--- src/rtl/mem_bus_arbiter.sv ---
// mem_bus_arbiter: N-master round-robin arbiter in front of one word-addressed
// memory port. A granted request is latched into the s_* registers and held
// until the slave completes it.
// Optional build macro: MEM_ARB_TIMEOUT_EN adds a slave-response watchdog
// and the m_err completion-with-error strobe.

// Per-master request decode: any strobe is a request, write wins over read.
module mem_arb_lane (
  input  logic rd,
  input  logic wr,
  output logic req,
  output logic is_wr
);
  assign req   = rd | wr;
  assign is_wr = wr;
endmodule

module mem_bus_arbiter #(
  parameter int NUM_MASTERS = 2,
  parameter int ADDR_W      = 30,
  parameter int DATA_W      = 32,
  parameter int BSEL_W      = DATA_W / 8,
  parameter int TIMEOUT     = 255
) (
  input  logic                          clk,
  input  logic                          rst,
  input  logic [NUM_MASTERS*ADDR_W-1:0] m_addr,
  input  logic [NUM_MASTERS*DATA_W-1:0] m_dataD,
  input  logic [NUM_MASTERS*BSEL_W-1:0] m_byteSel,
  input  logic [NUM_MASTERS-1:0]        m_read,
  input  logic [NUM_MASTERS-1:0]        m_write,
  output logic [DATA_W-1:0]             m_dataQ,
  output logic [NUM_MASTERS-1:0]        m_ready,
  output logic [ADDR_W-1:0]             s_addr,
  output logic [DATA_W-1:0]             s_dataD,
  output logic [BSEL_W-1:0]             s_byteSel,
  output logic                          s_read,
  output logic                          s_write,
  input  logic [DATA_W-1:0]             s_dataQ,
  input  logic                          s_ready
`ifdef MEM_ARB_TIMEOUT_EN
  ,
  output logic [NUM_MASTERS-1:0]        m_err
`endif
);

  localparam int GW = (NUM_MASTERS > 1) ? $clog2(NUM_MASTERS) : 1;

  typedef enum logic {IDLE, BUSY} state_t;

  // Reject configurations the datapath slicing cannot support.
  if (NUM_MASTERS < 2 || NUM_MASTERS > 8 || (DATA_W % 8) != 0 ||
      BSEL_W != DATA_W / 8 || TIMEOUT < 1) begin : g_bad_cfg
    $error("mem_bus_arbiter: unsupported parameter set");
  end

  // Per-master views of the packed request buses.
  logic [NUM_MASTERS-1:0] req, is_wr;
  logic [ADDR_W-1:0]      addr_a [NUM_MASTERS];
  logic [DATA_W-1:0]      data_a [NUM_MASTERS];
  logic [BSEL_W-1:0]      bsel_a [NUM_MASTERS];

  for (genvar i = 0; i < NUM_MASTERS; i++) begin : g_lane
    mem_arb_lane u_lane (
      .rd    (m_read[i]),
      .wr    (m_write[i]),
      .req   (req[i]),
      .is_wr (is_wr[i])
    );
    assign addr_a[i] = m_addr[i*ADDR_W +: ADDR_W];
    assign data_a[i] = m_dataD[i*DATA_W +: DATA_W];
    assign bsel_a[i] = m_byteSel[i*BSEL_W +: BSEL_W];
  end

  state_t            state_q, state_d;
  logic [GW-1:0]     rr_q, rr_d;
  logic [GW-1:0]     g_q, g_d;
  logic [ADDR_W-1:0] s_addr_q, s_addr_d;
  logic [DATA_W-1:0] s_dataD_q, s_dataD_d;
  logic [BSEL_W-1:0] s_byteSel_q, s_byteSel_d;
  logic              s_read_q, s_read_d;
  logic              s_write_q, s_write_d;

  // Round-robin pick: first requester after the last-served master, wrapping.
  logic          found;
  logic [GW-1:0] pick, cand;
  int            idx;
  always_comb begin
    found = 1'b0;
    pick  = '0;
    cand  = '0;
    idx   = 0;
    for (int k = 1; k <= NUM_MASTERS; k++) begin
      idx  = (int'(rr_q) + k) % NUM_MASTERS;
      cand = GW'(idx);
      if (!found && req[cand]) begin
        found = 1'b1;
        pick  = cand;
      end
    end
  end

  // Completion conditions for the transaction in flight.
  logic busy, done_ok, done_to;
  assign busy    = (state_q == BUSY);
  assign done_ok = busy && s_ready;

`ifdef MEM_ARB_TIMEOUT_EN
  localparam int CNT_W = ($clog2(TIMEOUT + 1) > 8) ? $clog2(TIMEOUT + 1) : 8;
  logic [CNT_W-1:0] cnt_q, cnt_d;
  // Watchdog fires only if the slave is still silent at the limit.
  assign done_to = busy && !s_ready && (cnt_q == CNT_W'(TIMEOUT));
`else
  assign done_to = 1'b0;
`endif

  // Next-state and latch computation for the two-state grant FSM.
  always_comb begin
    state_d     = state_q;
    rr_d        = rr_q;
    g_d         = g_q;
    s_addr_d    = s_addr_q;
    s_dataD_d   = s_dataD_q;
    s_byteSel_d = s_byteSel_q;
    s_read_d    = s_read_q;
    s_write_d   = s_write_q;
`ifdef MEM_ARB_TIMEOUT_EN
    cnt_d       = cnt_q;
`endif
    case (state_q)
      IDLE: begin
        s_read_d  = 1'b0;
        s_write_d = 1'b0;
        if (found) begin
          s_addr_d    = addr_a[pick];
          s_dataD_d   = data_a[pick];
          s_byteSel_d = bsel_a[pick];
          s_write_d   = is_wr[pick];
          s_read_d    = !is_wr[pick];
          g_d         = pick;
          rr_d        = pick;
          state_d     = BUSY;
`ifdef MEM_ARB_TIMEOUT_EN
          cnt_d       = '0;
`endif
        end
      end
      BUSY: begin
        if (done_ok || done_to) begin
          s_read_d  = 1'b0;
          s_write_d = 1'b0;
          state_d   = IDLE;
        end
`ifdef MEM_ARB_TIMEOUT_EN
        else begin
          cnt_d = cnt_q + 1'b1;
        end
`endif
      end
      default: state_d = IDLE;
    endcase
  end

  // State and registered slave-side outputs; synchronous reset.
  always_ff @(posedge clk) begin
    if (rst) begin
      state_q     <= IDLE;
      rr_q        <= GW'(NUM_MASTERS - 1);
      g_q         <= '0;
      s_addr_q    <= '0;
      s_dataD_q   <= '0;
      s_byteSel_q <= '0;
      s_read_q    <= 1'b0;
      s_write_q   <= 1'b0;
`ifdef MEM_ARB_TIMEOUT_EN
      cnt_q       <= '0;
`endif
    end else begin
      state_q     <= state_d;
      rr_q        <= rr_d;
      g_q         <= g_d;
      s_addr_q    <= s_addr_d;
      s_dataD_q   <= s_dataD_d;
      s_byteSel_q <= s_byteSel_d;
      s_read_q    <= s_read_d;
      s_write_q   <= s_write_d;
`ifdef MEM_ARB_TIMEOUT_EN
      cnt_q       <= cnt_d;
`endif
    end
  end

  assign s_addr    = s_addr_q;
  assign s_dataD   = s_dataD_q;
  assign s_byteSel = s_byteSel_q;
  assign s_read    = s_read_q;
  assign s_write   = s_write_q;

  // Master-side strobes are combinational so ready lands in the slave's cycle;
  // a reset cycle suppresses them so an aborted request never completes.
  always_comb begin
    m_ready = '0;
    for (int i = 0; i < NUM_MASTERS; i++) begin
      m_ready[i] = !rst && (done_ok || done_to) && (g_q == GW'(i));
    end
  end

`ifdef MEM_ARB_TIMEOUT_EN
  // Error strobe and zeroed read data mark a watchdog completion.
  always_comb begin
    m_err = '0;
    for (int i = 0; i < NUM_MASTERS; i++) begin
      m_err[i] = !rst && done_to && (g_q == GW'(i));
    end
  end
  assign m_dataQ = done_to ? '0 : s_dataQ;
`else
  assign m_dataQ = s_dataQ;
`endif

endmodule

--- config.mk ---
export PLATFORM = ihp-sg13g2
export DESIGN_NAME = mem_bus_arbiter
export DESIGN_NICKNAME = d
export VERILOG_FILES = /design/src/rtl/mem_bus_arbiter.sv
export SDC_FILE = /design/constraint.sdc
export NUM_CORES = 1
export LEC_CHECK = 0
export ABC_AREA = 1
export BUFFER_PORTS_ARGS = -buffer_cell sg13g2_buf_2
export CELL_PAD_IN_SITES_DETAIL_PLACEMENT = 0
export CELL_PAD_IN_SITES_GLOBAL_PLACEMENT = 1
export CORE_MARGIN = 22
export CORE_UTILIZATION = 25
export CTS_BUF_LIST = sg13g2_buf_4
export DETAILED_ROUTE_END_ITERATION = 10
export PLACE_DENSITY_LB_ADDON = 0.1
export REMOVE_ABC_BUFFERS = 1
export SLEW_MARGIN = 20
export SYNTH_ARGS = -nofsm -noshare
export SYNTH_HDL_FRONTEND = slang
export SYNTH_HIERARCHICAL = 1
export SYNTH_SLANG_ARGS = --single-unit
--- constraint.sdc ---
create_clock -name clk -period 0.95 [get_ports clk]
set_input_delay 0.0475 -clock clk [delete_from_list [all_inputs] [get_ports clk]]
set_output_delay 0.0475 -clock clk [all_outputs]
set_load 0.05 [all_outputs]
* Yosys cells after proc, flatten, opt, wreduce, memory -nomap -nowiden
Cells that the tools add are included.
Storage, ports and cells: output and inout port bits 102, input port bits 171, flip-flop bits (word level) 71, bits in read-only memories 0, logic and storage cells 56, memories kept 0, memory bits (writable) 0, bits in latches 0
Cells by class: bitwise gates (word level) 5, order comparisons 4, divide/modulo/power cells 0, reduce and logical (&&, ||, !) cells 9, $mul 0, shifts and indexed selects 0, equality and inequality tests 1, multiplexer cells 27, $add $sub $neg 2
Operator list (count):
- two-way mux 32 bit | 3
- two-way mux 30 bit | 3
- two-way mux 1 bit | 15
- two-way mux 4 bit | 3
- less-than comparator 1 x 2 -> 1 bit, second input constant | 3
- case mux 1 bit (2 select lines) | 3
- logical AND 1 bit | 5
- zero test 1 bit | 3
- adder 1 bit, second input constant | 2
- greater-or-equal comparator 2 bit, second input constant | 1
- != test 2 x 1 -> 1 bit, second input constant | 1
- NOT 1 bit | 2
- NOT 1 -> 2 bit | 1
- bitwise OR 1 bit | 2
- AND reduction 2 bit | 1

* Logic depth before layout (Yosys ltp)
Gate-level depths: netlist of the first run.
depth in word-level cells 12, mapped depth 10, mapped depth without buffers 7

* By module
The synthesis of the first run kept the hierarchy.
Modules (own cells, without submodules):
- mem_bus_arbiter | times used 1, cells an instance 436, sequential area each 3478.2 um2, area an instance 6902.0 um2
- mem_arb_lane | times used 2, cells an instance 4, sequential area each 0.0 um2, area an instance 32.7 um2

* Worst setup path before layout of the first run
OpenSTA, ideal clock, no wires.
path kind register to output, start register state_q, in the netlist busy, end output port m_ready[0], path slack -43 ps, required time 902 ps, stages on the path, launching flop included 3, arrival time 945 ps, path buffers 0, path through dfrbpq_1 inv_1 nor4_1
On the way: cells in the longest elaborated chain, start to end 3
RTL lines:
- start: declaration | RTL line 75 | state_t state_q, state_d;
- start signal: assignment | RTL line 179 | state_q <= state_d;
- logical AND 1 bit | RTL line 106 | assign done_ok = busy && s_ready;
- logical AND 1 bit (2 in series) | RTL line 204 | m_ready[i] = !rst && (done_ok || done_to) && (g_q == GW'(i));
- end: declaration | RTL line 33 | output logic [NUM_MASTERS-1:0] m_ready,
Every way passes these cells.

* Final worst setup path of the first run
start register state_q, in the netlist busy, end register s_dataD_q[5], in the netlist s_dataD[5]
On the way: cells in the longest elaborated chain, start to end 2
RTL lines:
- NOT 1 bit
- AND reduction 2 bit (no line)
- end signal: assignment | RTL line 183 | s_dataD_q <= s_dataD_d;
- end: declaration | RTL line 79 | logic [DATA_W-1:0] s_dataD_q, s_dataD_d;
Every way passes these cells. A chain may end at the register's enable or synchronous reset.

==> results of run 1 <==
## timing repair
action                                 4_1_cts  5_1_grt
pin swaps                                    3       12
endpoints found under the hold margin       70        0
hold buffers                               133        0
setup buffers                                2        4
setup endpoints to repair                    3       69
resized for setup                           15       67
## cell families (layout without fill, tap and decap cells)
group	after synthesis	after routing	share of synthesized area [%]
AND/OR/NAND/NOR	86	86	9.53
other	1	71	0.104
buffers and inverters	83	453	13.2
AO/OA/AOI/OAI	203	203	27.2
flip-flops	71	71	49.9
## path summary, 6_finish.rpt
check / from / endpoint
max: busy / s_dataD[5]
min: s_ready / s_write
max reg2reg: busy / s_dataD[5]
min reg2reg: s_write / s_write
## cells in the mapped netlist, drive strengths merged
| cell type | count | area (um2) |
|---|---|---|
| tiehi | 1 | 7.26 |
| nand2 | 74 | 552 |
| inv | 12 | 92.5 |
| o21ai | 66 | 599 |
| nor4 | 2 | 21.8 |
| a21oi | 137 | 1300 |
| nand3 | 6 | 54.4 |
| nor2 | 4 | 36.3 |
| dfrbpq | 71 | 3480 |
| buf | 71 | 829 |
## power breakdown
group	internal, uW	switching (uW)
Clock	680	755
Sequential	4420	117
Combinational	1120	1300
## per-stage QoR
step	cells	util [%]	total power [uW]	setup WS (ns)
after floorplan	443	-	5540	-0.889
after global placement	719	34.6	6450	0.0209
after detailed placement	719	34.6	6450	0.00269
after CTS	880	44.1	8300	-0.0107
after global routing	884	45.9	8810	-0.0498
final	884	45.9	8390	0.0149
## state kept, by name (all words and copies together), names as in the netlist
| register | flops |
|---|---|
| s_dataD | 32 |
| s_addr | 30 |
| s_byteSel | 4 |
| busy | 1 |
| g_q | 1 |
| rr_q | 1 |
| s_read | 1 |
| s_write | 1 |
## tightest hold or removal path: stages
cell     delay (ns)
buf_2          0.05
inv_1          0.08
nand3_1        0.06
a21oi_1        0.05
## routing by layer
layer / track usage, % / up-vias / share of wire (%) / wire, um
Metal5: 0.156 / - / 1.1 / 267
Metal4: 0 / 18 / 0.58 / 143
Metal3: 13.0 / 53 / 48 / 11600
Metal2: 16.5 / 2032 / 51 / 12400
Metal1: - / 2343 / - / -
## final cells by class
class / count / area (um2) / share of cell area (%)
timing repair buffer: 415 / 5310 / 42.7
tie: 71 / 515 / 4.14
clock inverter: 9 / 49.0 / 0.394
inverter: 12 / 105 / 0.846
clock buffer: 17 / 247 / 1.98
multi-input combinational: 289 / 2720 / 21.9
sequential: 71 / 3480 / 28.0
## layout by cell type (no fill, tap or decap)
cell / count
nor4_2: 2
tiehi: 71
dfrbpq_1: 68
nand3_1: 6
nand2_2: 4
buf_2: 218
nor2_2: 2
inv_1: 13
dfrbpq_2: 3
buf_1: 19
buf_8: 34
dlygate4sd3_1: 133
nand2_1: 70
o21ai_1: 66
inv_2: 5
buf_16: 2
nor2_1: 2
inv_4: 1
a21oi_1: 101
a21oi_2: 36
inv_8: 2
buf_4: 26
==> results_dict.tcl, run 1 <==
set metrics [dict create \
    post-dp-hpwl_mm 18.9 \
    end_kind "register" \
    synth_cell_types 20 \
    finalSetupTns_ns 0 \
    core_area_um2 27100 \
    place.port_buffers 208 \
    hold_path.class "input port to register" \
    status "finished, violations left" \
    cts_root_buf "buf_4" \
    ir_worst_vdd_v 0.00635 \
    yosysSeqAreaShare_pct 49.9 \
    period_needed_ns 0.935 \
    rsz0062_at_grt "yes" \
    rr_worst_depth 7 \
    n_antenna_cell 0 \
    tightest_slew_ns 0.187 \
    antenna_found_initial 0 \
    cts.reportedPaths.clkPinSlew_ns 0.05 \
    crit_fanout 7 \
    critical_path_class "register to register" \
    finClkSkew_ns 0.00721 \
    clock_sinks 71 \
    fp.dieW_um 211 \
    startpoint_type "register" \
    rows 43 \
    min_path_cells 4 \
    yosys_warnings 5 \
    design.die.area_um2 44500 \
    dpl-instance-area_um2 9360 \
    gp_congestion 0.585 \
    postLayoutCellArea_um2 12400 \
    vias 4446 \
    ant_nets 0 \
    start_util_pct 25.7 \
    synthCells 444 \
    die_h_um 211 \
    avgViaCountPerCell 5.03 \
    grt_pass1_wl_mm 36.0 \
    crit_family "buffers and inverters" \
    avgSynthCellArea_um2 15.7 \
    setup_viol 0 \
    leakage_uw 1.02 \
    required_ns 1.13 \
    finish.net_count 1048 \
    drt_iter0_drc 141 \
    violations "fanout limit" \
    max_cap_violations 0 \
    maxSlewViolCount 0 \
    finalHoldViolCount 0 \
    ys_ff_latch 71 \
    routed_wirelength_mm 24.5 \
    arrival_ns 1.11 \
    max_freq_mhz 1070 \
    dr.pass1.iters 4 \
    drv_fanout 1 \
    groute.usage.overall_pct 7.34 \
    io_pins 273 \
    max_slew_margin_pct 92.5 \
    cp_slowest_cell "dfrbpq_2" \
    drc_errors 0 \
    nWellTaps 0 \
    r2r_setup_slack_ns 0.01 \
    cp_num_buf_inv 4 \
    cts_buffer_depth 2 \
    cts_buffers 17 \
    crit_cells 7 \
    fin_crit_sh_pct 98.4 \
    htreeDepth 4 \
    grt_max_degree 17 \
    syn_area_um2 6970 \
    slowest_delay_ns 0.19 \
    area_growth_pct 78.5 \
    first_global_vias 4984 \
    cts_tree "done" \
    avgRoutedWirePerCell_um 27.7 \
    worstPathCellList "buf_1 -> nor2_2 -> inv_4 -> buf_8 -> buf_8 -> a21oi_1 -> a21oi_1" \
    clkLatencyLatePin_ns 0.29 \
    drive_gt1_share_pct 37.9 \
    p_per_area_nw_per_um2 675 \
    nFillCells 1643 \
    hold-worst-slack_ns 0.0359 \
    grt-ovfl-total 0 \
]
(Power assumes the default switching activity.)
==> inputs of run 2 (changes only) <==
--- a/config.mk
+++ b/config.mk
@@ -5,15 +5,11 @@
 export SDC_FILE = /design/constraint.sdc
 export NUM_CORES = 1
 export LEC_CHECK = 0
-export ABC_AREA = 1
 export BUFFER_PORTS_ARGS = -buffer_cell sg13g2_buf_2
-export CELL_PAD_IN_SITES_DETAIL_PLACEMENT = 0
-export CELL_PAD_IN_SITES_GLOBAL_PLACEMENT = 1
 export CORE_MARGIN = 22
 export CORE_UTILIZATION = 25
 export CTS_BUF_LIST = sg13g2_buf_4
 export DETAILED_ROUTE_END_ITERATION = 10
-export PLACE_DENSITY_LB_ADDON = 0.1
 export REMOVE_ABC_BUFFERS = 1
 export SLEW_MARGIN = 20
 export SYNTH_ARGS = -nofsm -noshare
==> results_dict.tcl, run 2 <==
set metrics [dict create \
    status "finished, violations left" \
    violations "fanout limit, setup timing" \
    nFillCells 2123 \
    ys_ff_latch 71 \
    tightest_slew_ns 0.164 \
    hold_end "rr_q" \
    r2r_setup_slack_ns -0.02 \
    seq_power_share_pct 53.0 \
    synth_most_common_cell "a221oi_1" \
    routed_wirelength_mm 28.6 \
    crit_fanout 2 \
    grt-ovfl-total 0 \
    p_per_area_nw_per_um2 652 \
    syn_area_um2 8540 \
    n_antenna_cell 0 \
    leakage_uw 1.38 \
    max_cap_violations 0 \
    avgViaCountPerCell 5.57 \
    p_int_uw 6240 \
    post-dp-hpwl_mm 23.0 \
    yosysSeqAreaShare_pct 40.7 \
    clock_sinks 71 \
    critical_path_class "register to primary output" \
    max_slew_margin_pct 93.4 \
    required_ns 0.90 \
    fp.dieW_um 229 \
    cts_root_buf "buf_4" \
    synthCells 537 \
    place.port_buffers 208 \
    gp_congestion 0.572 \
    cts.reportedPaths.clkPinSlew_ns 0.05 \
    drive_gt1_share_pct 34.0 \
    synth_ff_type "dfrbpq_1" \
    setup_viol 12 \
    design.die.area_um2 52400 \
    postLayoutCellArea_um2 13100 \
    die_h_um 229 \
    maxSlewViolCount 0 \
    htreeDepth 4 \
    drv_fanout 1 \
    first_global_vias 5659 \
    power_frac_clock_pct 17.2 \
    largest_reg_flops 32 \
    ir_worst_vdd_v 0.0102 \
    groute.usage.overall_pct 7.15 \
    period_needed_ns 0.972 \
    min_path_cells 3 \
    finalSetupTns_ns -0.0984 \
    ys_top_cells_by_area "dfrbpq_1 41%, a221oi_1 23%, o21ai_1 7.3%" \
    arrival_ns 0.92 \
    rr_worst_depth 5 \
    core_area_um2 33400 \
    dpl-instance-area_um2 11500 \
    dr.pass1.iters 4 \
    p_sw_uw 2290 \
    ant_nets 0 \
    end_kind "primary output" \
    multi_input_area_um2 3410 \
    final-seq-area_um2 3480 \
    finClkSkew_ns 0.00607 \
    nWellTaps 0 \
    grt_max_degree 17 \
    avgSynthCellArea_um2 15.9 \
    final_cell_mix "238 x buf_2, 134 x a221oi_1, 77 x inv_1" \
    swShare_pct 26.9 \
    timing.rr.end "s_dataD[19]" \
    rows 48 \
    yosysTopAreaCell "dfrbpq_1" \
    avgRoutedWirePerCell_um 29.9 \
    combPwrFrac_pct 29.8 \
    drt_iter0_drc 298 \
    start_util_pct 25.5 \
    area_growth_pct 53.2 \
    drc_errors 0 \
    grt_pass1_wl_mm 41.2 \
    max_freq_mhz 1030 \
    io_pins 273 \
    finish.net_count 1120 \
    clkLatencyLatePin_ns 0.30 \
    mostFrequentLayoutCell "buf_2" \
    synthTopCellsByCount "134 x a221oi_1, 71 x dfrbpq_1, 69 x inv_1, 69 x o21ai_1, 68 x and2_1" \
    worst_r2r_startpoint "busy" \
    fin_crit_sh_pct 102 \
    synth_cell_types 25 \
    cts_buffer_depth 2 \
    antenna_found_initial 0 \
    cts_tree "done" \
    vias 5323 \
    cts_buffers 17 \
    startpoint_type "register" \
    synth_top_area_share_pct 40.7 \
    finalHoldViolCount 0 \
    setup_slack_ns -0.0225 \
    hp-start "rst" \
    yosys_warnings 5 \
    rsz0062_at_grt "yes" \
    hold_path.class "input port to register" \
]
==> run 2: cell types whose count changed in the layout (fill, tap and decap cells not counted), sizes merged, moves of 3 or more <==
cell         change
buf             +77
and2            +68
or2              +4
nand2           -71
a221oi         +134
dlygate4sd3     -65
inv             +58
nand3            -5
o21ai            +3
nor2             -3
a21oi          -135
==> run 2: how the worst max path moves through the flow <==
stage	slack (ns)	start	endpoint	depth (start not counted)
finish	-0.02	busy	m_ready[0]	5
global route	-0.10	busy	m_ready[1]	5
CTS	-0.06	busy	m_ready[0]	5
detailed placement	-0.29	m_write[1]	s_dataD[22]	8
global placement	-0.17	m_write[1]	s_addr[5]	7
floorplan	-1.79	m_read[1]	s_addr[0]	4
==> run 2: worst max-delay path, cell delays in order (launching register included) <==
cell and delay [ns]:
dfrbpq_2 0.21, buf_8 0.08, buf_16 0.06, nand2_2 0.06, nor3_2 0.10, buf_8 0.12
==> run 2: routing by layer <==
| layer | GRT usage (%) | vias up | routed length (um) |
|---|---|---|---|
| Metal3 | 12.0 | 121 | 13000 |
| Metal5 | 0.134 | - | 130 |
| Metal4 | 0.119 | 12 | 643 |
| Metal2 | 16.8 | 2415 | 14800 |
| Metal1 | - | 2775 | - |
==> run 2: cell families after synthesis <==
kind of cell | count (synthesis) | share of synthesized area (%)
other cells | 1 | 0.0850
flops | 71 | 40.7
compound gates | 207 | 30.6
simple gates | 84 | 9.01
buf+inv | 174 | 19.6
==> run 2: final cells by class <==
class                           count  area share [%]
Clock buffer                       17            1.88
Clock inverter                      9           0.374
Inverter                           70            2.97
Multi-Input combinational cell    291            26.1
Sequential cell                    71            26.6
Tie cell                           71            3.94
Timing Repair Buffer              427            38.2
==> run 2: power by group through the flow <==
| stage | clock network, uW | logic, uW | registers, uW |
|---|---|---|---|
| after global placement | 0 | 2280 | 4560 |
| after CTS | 1530 | 2530 | 4520 |
| after global routing | 1650 | 2740 | 4540 |
| after detailed placement | 0 | 2300 | 4570 |
| after floorplan | 0 | 653 | 5060 |
| final | 1470 | 2550 | 4520 |
==> run 2: what timing repair did <==
item / in CTS / in global routing
resized for setup: 23 / 10
hold buffers: 68 / 0
pin swaps: 13 / 36
endpoints found under the hold margin: 68 / 0
gates cloned: 0 / 0
setup buffers: 3 / 2
setup endpoints to repair: 4 / 70
==> run 2: stage by stage <==
stage	utilization, %	std cells	power [uW]	hold WS, ns	setup slack [ns]
after global placement	34.3	856	6840	0.0975	-0.174
after floorplan	-	503	5720	0.0950	-1.79
final	39.1	956	8530	0.0291	-0.0225
after global routing	39.1	956	8930	0.0185	-0.103
after detailed placement	34.3	857	6870	0.0975	-0.292
after CTS	39.0	954	8580	0.0100	-0.0637
==> inputs of run 3 (changes only) <==
--- a/config.mk
+++ b/config.mk
@@ -7,9 +7,10 @@
 export LEC_CHECK = 0
 export BUFFER_PORTS_ARGS = -buffer_cell sg13g2_buf_2
 export CORE_MARGIN = 22
-export CORE_UTILIZATION = 25
-export CTS_BUF_LIST = sg13g2_buf_4
+export CORE_UTILIZATION = 49
+export CTS_BUF_LIST = sg13g2_buf_4 sg13g2_buf_8
 export DETAILED_ROUTE_END_ITERATION = 10
+export PLACE_DENSITY = 0.84
 export REMOVE_ABC_BUFFERS = 1
 export SLEW_MARGIN = 20
 export SYNTH_ARGS = -nofsm -noshare
==> results_dict.tcl, run 3 (synthesis results as in run 2) <==
set metrics [dict create \
    status "finished, violations left" \
    violations "fanout limit, setup timing" \
    critical_path_class "register to register" \
    fp.dieW_um 176 \
    antenna_found_initial 0 \
    groute.usage.overall_pct 12.7 \
    rows 34 \
    io_pins 273 \
    power.total_uw 9360 \
    post-dp-hpwl_mm 21.5 \
    cts_root_buf "buf_4" \
    avgRoutedWirePerCell_um 31.4 \
    end_kind "register" \
    avgViaCountPerCell 6.22 \
    setup_viol 20 \
    p_per_area_nw_per_um2 704 \
    clock_sinks 71 \
    routed_wirelength_mm 29.7 \
    startpoint_type "register" \
    cts_buffer_depth 2 \
    fin_crit_sh_pct 106 \
    drv_fanout 1 \
    drc_errors 0 \
    start_util_pct 50.5 \
    crit_fanout 7 \
    die_h_um 176 \
    dr_wl_metal3_mm 11.9 \
    grt_pass1_wl_mm 43.7 \
    finalHoldViolCount 0 \
    htreeDepth 4 \
    drive_gt1_share_pct 33.7 \
    cts_buffers 17 \
    grt-ovfl-total 0 \
    leakage_uw 0.371 \
    first_global_vias 5941 \
    drt_iter0_drc 617 \
    hold_path.class "input port to register" \
    max_slew_margin_pct 92.3 \
    design.die.area_um2 31000 \
    n_antenna_cell 0 \
    final_cell_mix "227 x buf_2, 134 x a221oi_1, 78 x inv_1" \
    period_needed_ns 1.01 \
    maxSlewViolCount 0 \
    tightest_slew_ns 0.192 \
    finClkSkew_ns 0.00518 \
    max_freq_mhz 990 \
    rsz0062_at_grt "yes" \
    vias 5890 \
    ir_worst_vdd_v 0.00845 \
    cts.reportedPaths.clkPinSlew_ns 0.03 \
    area_growth_pct 55.5 \
    ant_nets 0 \
    nWellTaps 0 \
    drt-metal2-wl_mm 15.3 \
    place.port_buffers 208 \
    core_area_um2 16900 \
    finalSetupTns_ns -0.389 \
    largest_reg_flops 32 \
    gp_congestion 0.611 \
    finish.net_count 1111 \
    cts_tree "done" \
    dr_wl_metal4_mm 2.28 \
    max_cap_violations 0 \
    setup_slack_ns -0.0605 \
    grt_max_degree 17 \
    mostFrequentLayoutCell "buf_2" \
    arrival_ns 1.19 \
    clkLatencyLatePin_ns 0.34 \
    hold-worst-slack_ns 0.0247 \
    required_ns 1.13 \
    dr.pass1.iters 4 \
]
## run 3: worst paths after layout
path              start            to  slack [ns]  cells after the start
max                busy  s_byteSel[2]       -0.06                      6
min          m_write[0]       s_write        0.02                      4
min reg2reg   s_addr[3]     s_addr[3]        0.30                      2
max reg2reg        busy  s_byteSel[2]       -0.06                      6
## run 3: layout make-up
type                    instances  area [um2]
flip-flops and latches         71        3480
clock inverters                 9        49.0
fillers                       625        3620
repair buffers                418        5050
multi-input cells             291        3410
clock buffers                  17         392
tie cells                      71         515
inverters                      70         386
## run 3: what timing repair did
action | in CTS | in global routing
endpoints found under the hold margin | 68 | 0
setup buffers | 6 | 3
hold buffers | 69 | 0
pin swaps | 4 | 26
resized for setup | 18 | 21
endpoints found under the setup margin | 34 | 61
## run 3: metal layers
layer / track usage (%) / vias up / part of all wire, %
Metal5: 0.355 / - / 0.84
Metal4: 1.28 / 17 / 7.7
Metal3: 18.1 / 372 / 40
Metal2: 33.0 / 2748 / 51
Metal1: - / 2753 / -
## run 3: through the flow
step                      cells  cell area [um2]  utilization (%)  setup slack [ns]
final                       947            13300             78.6           -0.0605
after global routing        947            13300             78.6            -0.111
after CTS                   946            13100             77.6           -0.0759
after detailed placement    845            11400             67.5            -0.234
after global placement      843            11400             67.4           -0.0934
after floorplan             503             7760                -             -1.79
## run 3: where the power goes
part / internal, uW / switching, uW
Sequential: 4420 / 112
Clock: 1300 / 896
Combinational: 1180 / 1450
Total: 6900 / 2460
## run 3: worst max-delay path, cell delays in order, from the launching register on
cell,delay [ns]
dfrbpq_2,0.19
buf_8,0.07
buf_2,0.12
buf_8,0.11
buf_2,0.11
a221oi_1,0.06
a221oi_1,0.18
